[config.mk]
export PLATFORM = ihp-sg13g2
export DESIGN_NAME = prefix_and_pipe
export DESIGN_NICKNAME = d
export VERILOG_FILES = /design/src/rtl/lau_pkg.sv /design/src/rtl/prefix_and_levels.sv /design/src/rtl/prefix_and_pipe.sv
export SDC_FILE = /design/constraint.sdc
export NUM_CORES = 1
export LEC_CHECK = 0
export BUFFER_PORTS_ARGS = -buffer_cell sg13g2_buf_2
export CORE_MARGIN = 22
export CORE_UTILIZATION = 45
export DETAILED_ROUTE_END_ITERATION = 10
export PLACE_DENSITY = 0.77
export SYNTH_ARGS = -nofsm -noshare
export SYNTH_HDL_FRONTEND = slang
export SYNTH_HIERARCHICAL = 1
export SYNTH_SLANG_ARGS = --single-unit
[constraint.sdc]
create_clock -name CLK -period 1.84 [get_ports CLK]
set_clock_uncertainty 0.1 [all_clocks]
set_input_delay 0.184 -clock CLK [delete_from_list [all_inputs] [get_ports CLK]]
set_output_delay 0.184 -clock CLK [all_outputs]
set_load 0.03 [all_outputs]
[src/rtl/lau_pkg.sv]
// lau_pkg: shared prefix operator type and latency helper for the prefix blocks
package lau_pkg;
  typedef enum logic {OP_AND, OP_OR} prefix_op_e;
  function automatic int prefix_latency(int width, int levelsPerStage);
    int m = $clog2(width);
    return m == 0 ? 1 : (m + levelsPerStage - 1) / levelsPerStage;
  endfunction
endpackage

[src/rtl/prefix_and_levels.sv]
// prefix_and_levels: combinational Sklansky prefix-AND levels firstLevel..lastLevel
//   PI: level firstLevel-1 vector, PO: level lastLevel vector (pass-through when the range is empty)
module prefix_and_levels #(
  parameter int width = 8,
  parameter int firstLevel = 1,
  parameter int lastLevel = 3
) (
  input  logic [width-1:0] PI,
  output logic [width-1:0] PO
);
  logic [width-1:0] cur, prev;
  always_comb begin
    cur = PI;
    prev = PI;
    for (int l = firstLevel; l <= lastLevel; l++) begin
      prev = cur;
      for (int b = 0; b < width; b++)
        cur[b] = b[l-1] ? prev[b] & prev[((b >> l) << l) + (1 << (l - 1)) - 1] : prev[b];
    end
    PO = cur;
  end
endmodule

[src/rtl/prefix_and_pipe.sv]
// prefix_and_pipe: pipelined, stall-all handshaked Sklansky prefix AND/OR
//   CLK/RST: clock, sync active-high reset; InValid/InReady/Op/PI: input channel;
//   OutValid/OutReady/PO: registered result channel, latency prefix_latency(width, levelsPerStage)
module prefix_and_pipe
  import lau_pkg::*;
#(
  parameter int width = 8,
  parameter int levelsPerStage = 2
) (
  input  logic             CLK,
  input  logic             RST,
  input  logic             InValid,
  output logic             InReady,
  input  prefix_op_e       Op,
  input  logic [width-1:0] PI,
  output logic             OutValid,
  input  logic             OutReady,
  output logic [width-1:0] PO
);
  localparam int M = $clog2(width);
  localparam int L = prefix_latency(width, levelsPerStage);
  logic [L-1:0] vld_q, vld_d, or_q, or_d;
  logic [L-1:0][width-1:0] data_q, data_d, stage_in;
  logic en;
  assign en = ~OutValid | OutReady;
  assign InReady = en;
  assign OutValid = vld_q[L-1];
  // OR runs on the AND network in the complemented domain: invert on entry, invert on exit
  assign PO = or_q[L-1] ? ~data_q[L-1] : data_q[L-1];
  assign stage_in = (L*width)'({data_q, (Op == OP_OR) ? ~PI : PI});
  assign vld_d = L'({vld_q, InValid & InReady});
  assign or_d = L'({or_q, Op == OP_OR});
  for (genvar s = 0; s < L; s++) begin : g_stage
    localparam int lo = s * levelsPerStage + 1;
    localparam int hi = (s + 1) * levelsPerStage < M ? (s + 1) * levelsPerStage : M;
    prefix_and_levels #(.width(width), .firstLevel(lo), .lastLevel(hi)) u_lvl (
      .PI(stage_in[s]),
      .PO(data_d[s])
    );
  end
  always_ff @(posedge CLK)
    if (RST) begin
      vld_q <= '0;
      or_q <= '0;
      data_q <= '0;
    end else if (en) begin
      vld_q <= vld_d;
      or_q <= or_d;
      data_q <= data_d;
    end
endmodule

* Word-level counts from Yosys, hierarchy flattened
Cells that the tools add are included.
** Storage, ports and cells
- Register bits :: 20
- Output and inout bits :: 10
- Word-level logic and storage cells :: 23
** Operators by class
- Mux-type cells :: 2
- Bitwise gates (word level) :: 17
** Operator list (count)
- $mux 8 :: 2
- $not 8->8 :: 2
- $and 1x1->1 :: 13
- $not 1->1 :: 1
- $or 1x1->1 :: 1

* Longest topological paths before layout
Gate-level depths: netlist (run 1).
- Word-level depth :: 4
- Gate-level depth with buffers :: 5
- Gate-level depth less buffers :: 4

* By module
Netlist (run 1), hierarchy kept.
** Modules (own cells, without submodules)
- prefix_and_pipe :: instances 1, cells each 105, area an instance 2059.3 µm², seq. area each 979.8 µm²
- prefix_and_levels (g_stage[0].u_lvl) :: instances 1, cells each 8, area an instance 87.1 µm², seq. area each 0.0 µm²
- prefix_and_levels (g_stage[1].u_lvl) :: instances 1, cells each 8, area an instance 65.3 µm², seq. area each 0.0 µm²

* Least setup slack after synthesis (run 1)
No wires, ideal clock.
- Path type :: input-to-reg
- From :: in Op
- To :: reg data_q[3] in the netlist's numbering
- Arrival time :: 0.818 ns
- Setup slack :: 0.804 ns
- Stages :: 5
- Path buffers :: 1
- Path through :: buf_2 > xor2_1 > and4_1 > nor2b_1 > mux2_1
** RTL lines
- from (decl) :: RTL line prefix_and_pipe.sv:14 : input prefix_op_e Op,
- to (signal assigned) :: RTL line prefix_and_pipe.sv:49 : data_q <= data_d;
- to (decl) :: RTL line prefix_and_pipe.sv:23 : logic [L-1:0][width-1:0] data_q, data_d, stage_in;

* Worst setup path in the final report (run 1)
- From :: reg or_q[1]
- To :: out PO[5]
** On the way
- Longest elaborated chain between the ends :: 1
** RTL lines
- from (decl) :: RTL line prefix_and_pipe.sv:22 : logic [L-1:0] vld_q, vld_d, or_q, or_d;
- from (signal assigned) :: RTL line prefix_and_pipe.sv:48 : or_q <= or_d;
- $mux 8 :: RTL line prefix_and_pipe.sv:29 : assign PO = or_q[L-1] ? ~data_q[L-1] : data_q[L-1];
- to (decl) :: RTL line prefix_and_pipe.sv:18 : output logic [width-1:0] PO
No other way between the ends.

==> summary.md, run 1 <==
| Metric | Value |
|---|---|
| Run status | `completed` |
| P_leak | `146 nW` |
| Hpwl dp | `2.48 mm` |
| Die area | `13000 µm²` |
| Pin count of the biggest net entering global routing | `9` |
| DRC violations left | `0` |
| Final Max Tran Viols | `0` |
| Clock slew at reported path FFs | `40 ps` |
| Grt ovf | `0` |
| Worst setup SP type | `flip-flop` |
| Max-fanout violation count | `0` |
| Worst setup EP type | `output port` |
| Vias in the first global route | `852` |
| Pre-Repair DR Iteration Count | `4` |
| Count of cell types in the netlist | `16` |
| Number of antenna violations at the first check in global routing | `0` |
| 1st-iter DRT viols | `32` |
| Post-Route Setup TNS | `0 ps` |
| Global-route wire length before repair | `4.92 mm` |
| Slew Limit Headroom | `0.911` |
| CTS tree | `built` |
| Avg Cell Area, Syn | `18.3 µm²` |
| Die width | `114 µm` |
| Core area | `4740 µm²` |
| Number of rows in the core area | `18` |
| Primary FF master, synth | `dfrbpq_1` |
| Post-route cell area | `2520 µm²` |
| Required time worst endpoint | `1560 ps` |
| H-tree depth | `2` |
| Crit path kind | `flip-flop to output port` |
| Fmax | `854 MHz` |
| Synth-to-Final Area Change | `13.9%` |
| Metal4 wire length | `17 µm` |
| Clk sinks | `20` |
| Routed via count | `774` |
| Maximum VDD drop | `3590 µV` |
| Number of max-cap violations | `0` |
| I/O pin total | `23` |
| CP arrival | `890 ps` |
| WL/cell | `18.6 µm` |
| CTS root buf | `buf_4` |
| Die Y | `114 µm` |
| I/O Buffers | `22` |
| Final hold violations | `0` |
| Share of layout cells above drive strength 1 | `0.179` |
| Crit Path Max Fanout | `8` |
| Post-Syn Area | `2210 µm²` |
| Diodes inserted | `0` |
| GP Congestion | `0.534` |
| Final min period | `1170 ps` |
| YS warnings | `5` |
| DP Area | `2450 µm²` |
| Synthesis-stage register bit count | `20` |
| # Taps | `0` |
| Clk buf depth | `2` |
| RSZ-0062 raised after global routing | `no` |
| Hold crit path type | `primary input to flip-flop` |
| Crit share post-route | `0.637` |
| Metal2 wire length | `1.68 mm` |
| Vias per cell | `4.78` |
| P per Cell Area | `363 nW/µm²` |
| Setup Buffers After CTS | `0` |
| Routed Antenna Nets | `0` |
| Worst-Skew Late Latency | `180 ps` |
| DR WL Metal3 | `1.32 mm` |
| Resized Gates After CTS | `0` |
| Count of final setup violators | `0` |
| Cell count after synthesis | `121` |
| CTS buffer count | `5` |
| Starting Density | `0.467` |
| Final WL | `3.02 mm` |
| Finished Core Util | `0.532` |
| Seq/Total Area, Yosys | `0.443` |
| Tot GR Track Use | `0.0358` |
| Slew @ Worst Pin | `223 ps` |
| Layout net count | `177` |
| Hold buffer count at CTS | `0` |
[critical path: stages (launching register included)]
cell	delay, ps
dfrbpq_1	190
buf_1	210
xor2_1	170
buf_2	140
[state kept, by name, summed over array words and instances, names as in the netlist]
register and flops:
vld_q 2, or_q 2, data_q 16
[power by group]
part	internal, mW	switching [mW]	total (mW)
registers	0.610	0.00536	0.615
clock network	0.0997	0.0883	0.188
logic	0.0578	0.0524	0.110
[worst paths after layout]
kind	startpoint	end	slack, ps	depth (start not counted)
worst min-delay path	OutReady	vld_q[1]$_SDFFE_PP0P_	160	4
worst min register to register	vld_q[0]$_SDFFE_PP0P_	vld_q[1]$_SDFFE_PP0P_	190	2
worst max register to register	vld_q[1]$_SDFFE_PP0P_	data_q[2]$_SDFFE_PP0P_	790	3
worst max-delay path	or_q[1]$_SDFFE_PP0P_	PO[5]	670	3
[cells in the final DEF, fill, tap and decap left out, drive strengths merged]
cell	count
xor2	16
a21oi	1
dfrbpq	20
inv	2
and4	2
mux2	19
and2	6
nor2b	38
buf	36
tiehi	20
and3	2
[layout make-up]
cell class              instances  area [µm²]
tie cells                      20         145
clock buffers                   5        72.6
repair buffers                 31         265
inverters                       2        12.7
multi-input cells              84        1040
flip-flops and latches         20         980
fillers                       291        2220
[Yosys cell counts, types with 2 or more instances]
| library cell | number | share of area |
|---|---|---|
| xor2_1 | 16 | 0.11 |
| buf_8 | 3 | 0.032 |
| dfrbpq_1 | 20 | 0.44 |
| buf_4 | 2 | 0.013 |
| and3_1 | 2 | 0.011 |
| buf_2 | 2 | 0.0082 |
| buf_1 | 7 | 0.023 |
| and4_1 | 2 | 0.013 |
| nor2b_1 | 37 | 0.15 |
| and2_1 | 6 | 0.025 |
| mux2_1 | 19 | 0.16 |
[cells by family after synthesis]
logic type,Yosys count,synth area share
compound gates,1,0.00410
xor+xnor,16,0.105
buf+inv,16,0.0820
flops,20,0.443
mux,19,0.156
other cells,1,0.00328
simple gates,48,0.207
[through the flow]
stage	total power [mW]	cells	hold slack, ps	setup slack [ps]
floorplan	0.713	140	164	804
global placement	0.730	157	175	636
detailed placement	0.732	157	178	584
CTS	0.922	162	158	642
global route	0.950	162	161	596
finish	0.913	162	159	669
[layer usage]
metal	part of all wire	global-route usage	up-vias
Metal2	0.56	0.0951	312
Metal4	0.0056	0	0
Metal1	-	-	458
Metal3	0.44	0.0537	4
Metal5	0	0	-
Power figures use the tool's default switching activity.
==> run 2: changes to the inputs <==
clock period = 1.08 ns   (was 1.84 ns; I/O delays follow)
==> summary.md, run 2 (synthesized netlist as in run 1, its figures left out) <==
| Metric | Value |
|---|---|
| Run status | `completed (unchanged)` |
| WL/cell | `19.1 µm (was 18.6 µm)` |
| I/O pin total | `23 (unchanged)` |
| Routed via count | `794 (was 774)` |
| Number of max-cap violations | `0 (unchanged)` |
| I/O Buffers | `22 (unchanged)` |
| Layout net count | `183 (was 177)` |
| Worst stage delay on the critical path | `190 ps (was 210 ps)` |
| Max-fanout violation count | `0 (unchanged)` |
| Worst r2r path cells | `4 (was 3)` |
| Pre-Repair DR Iteration Count | `3 (was 4)` |
| Share of layout cells above drive strength 1 | `0.202 (was 0.179)` |
| Slowest cell on crit path | `dfrbpq_1 (was buf_1)` |
| Metal2 wire length | `1.85 mm (was 1.68 mm)` |
| Count of final setup violators | `0 (unchanged)` |
| RR Endpoint | `data_q[6]$_SDFFE_PP0P_ (was data_q[2]$_SDFFE_PP0P_)` |
| Slew Limit Headroom | `0.942 (was 0.911)` |
| Setup Buffers After CTS | `0 (unchanged)` |
| Crit path kind | `flip-flop to output port (unchanged)` |
| Synth-to-Final Area Change | `17.6% (was 13.9%)` |
| CP top delay family | `buffers and inverters (unchanged)` |
| # Taps | `0 (unchanged)` |
| Final hold violations | `0 (unchanged)` |
| Required time worst endpoint | `870 ps (was 1560 ps)` |
| Number of antenna violations at the first check in global routing | `0 (unchanged)` |
| Hold Path Origin | `OutReady (unchanged)` |
| Starting Density | `0.467 (unchanged)` |
| Largest register by flop count | `data_q (unchanged)` |
| Die width | `114 µm (unchanged)` |
| Crit share post-route | `0.931` |
| Post-Route Setup TNS | `0 ps (unchanged)` |
| CTS root buf | `buf_4 (unchanged)` |
| DR WL Metal3 | `1.35 mm (was 1.32 mm)` |
| Grt ovf | `0 (unchanged)` |
| GP Congestion | `0.521 (was 0.534)` |
| Most common cell after layout, fill and taps aside | `nor2b_1 (unchanged)` |
| RSZ-0062 raised after global routing | `no (unchanged)` |
| WHS Path Cells | `4 (unchanged)` |
| Resized Gates After CTS | `0 (unchanged)` |
| Clk buf depth | `2 (unchanged)` |
| Hpwl dp | `2.53 mm (was 2.48 mm)` |
| Tot GR Track Use | `0.0375 (was 0.0358)` |
| P_leak | `144 nW (was 146 nW)` |
| Most frequent cells in the layout | `37 x nor2b_1, 25 x buf_2, 20 x dfrbpq_1, 20 x tiehi, 19 x mux2_1 (was 37 x nor2b_1, 22 x buf_2, 20 x dfrbpq_1, 20 x tiehi, 19 x mux2_1)` |
| CP arrival | `800 ps (was 890 ps)` |
| WP buf/inv | `2 (unchanged)` |
| Diodes inserted | `0 (unchanged)` |
| Global-route wire length before repair | `5.12 mm (was 4.92 mm)` |
| Metal4 wire length | `2 µm (was 17 µm)` |
| Slew @ Worst Pin | `145 ps (was 223 ps)` |
| Pin count of the biggest net entering global routing | `9 (unchanged)` |
| Core area | `4740 µm² (unchanged)` |
| Fmax | `995 MHz` |
| Hold buffer count at CTS | `0 (unchanged)` |
| Worst setup EP type | `output port (unchanged)` |
| Biggest regs | `data_q: 16 flops, or_q: 2 flops, vld_q: 2 flops (unchanged)` |
| DRC violations left | `0 (unchanged)` |
| Crit Path Max Fanout | `8 (unchanged)` |
| Final min period | `1010 ps` |
| H-tree depth | `2 (unchanged)` |
| Critical-path cell list | `buf_2 -> xor2_1 -> buf_2 (was buf_1 -> xor2_1 -> buf_2)` |
| Hold_ws | `46.5 ps (was 159 ps)` |
| Worst-Skew Late Latency | `190 ps (was 180 ps)` |
| Vias in the first global route | `879 (was 852)` |
| Crit path top cell by count | `buf_2` |
| Routed Antenna Nets | `0 (unchanged)` |
| Die Y | `114 µm (unchanged)` |
| Final Max Tran Viols | `0 (unchanged)` |
| Hold EP | `vld_q[1]$_SDFFE_PP0P_ (unchanged)` |
| CTS buffer count | `5 (unchanged)` |
| Number of rows in the core area | `18 (unchanged)` |
| 1st-iter DRT viols | `46 (was 32)` |
| Die area | `13000 µm² (unchanged)` |
| Largest register FFs | `16 (unchanged)` |
| Flop2flop setup slack | `170 ps (was 790 ps)` |
| Hold crit path type | `primary input to flip-flop (unchanged)` |
| Vias per cell | `4.73 (was 4.78)` |
| Clock slew at reported path FFs | `40 ps (about the same)` |
| Final WL | `3.21 mm (was 3.02 mm)` |
| P per Cell Area | `603 nW/µm² (was 363 nW/µm²)` |
| Maximum VDD drop | `2520 µV (was 3590 µV)` |
| R2R Path Start | `vld_q[1]$_SDFFE_PP0P_ (unchanged)` |
| Clk sinks | `20 (unchanged)` |
| CTS tree | `built (unchanged)` |
| Worst setup SP type | `flip-flop (unchanged)` |
run 2: cell types whose count changed in the layout (fill, tap and decap cells not counted):
cell	delta
buf_8	+2
buf_2	+3
buf_1	+1
run 2: metrics by stage:
| stage | instance area (µm²) | std cells | setup WS [ps] | power [mW] | utilization |
|---|---|---|---|---|---|
| 4_1_cts | 2560 | 163 | 38.4 | 1.58 | 0.541 |
| 5_1_grt | 2600 | 168 | 7.88 | 1.63 | 0.549 |
| 3_3_place_gp | 2480 | 157 | 49.8 | 1.25 | 0.524 |
| 6_report | 2600 | 168 | 74.9 | 1.57 | 0.549 |
| 3_5_place_dp | 2490 | 158 | 13.0 | 1.26 | 0.525 |
| 2_1_floorplan | 2350 | 140 | 120 | 1.21 | - |
run 2: worst reg2reg max path: cells and delay by family (launching register included):
kind	cells	stage delay, ps
multiplexers	1	150
AND/OR/NAND/NOR	1	140
flip-flops	1	190
buffers and inverters	2	220
run 2: area by class of cell:
class / instances / area [µm²]
sequential: 20 / 980
multi-input combinational: 84 / 1040
tie: 20 / 145
fill: 281 / 2140
timing repair buffer: 37 / 347
clock buffer: 5 / 72.6
inverter: 2 / 12.7
run 2: worst max path at each step:
stage	end	start	slack, ps	cells past startpoint
global route	PO[4]	or_q[1]$_SDFFE_PP0P_	8	3
CTS	InReady	vld_q[1]$_SDFFE_PP0P_	40	3
global placement	data_q[3]$_SDFFE_PP0P_	Op	50	6
floorplan	data_q[3]$_SDFFE_PP0P_	Op	120	5
detailed placement	data_q[3]$_SDFFE_PP0P_	Op	10	6
finish	PO[5]	or_q[1]$_SDFFE_PP0P_	70	3
run 2: per-layer routing:
metal | track usage | share of wire
Metal2 | 0.0989 | 0.58
Metal3 | 0.0568 | 0.42
Metal5 | 0 | 0
Metal4 | 0 | 0.00062
run 2: power by group:
group	total (mW)	switching, mW	internal (mW)
Clock	0.321	0.151	0.170
Sequential	1.05	0.00983	1.04
Combinational	0.199	0.0925	0.106
Total	1.57	0.253	1.31
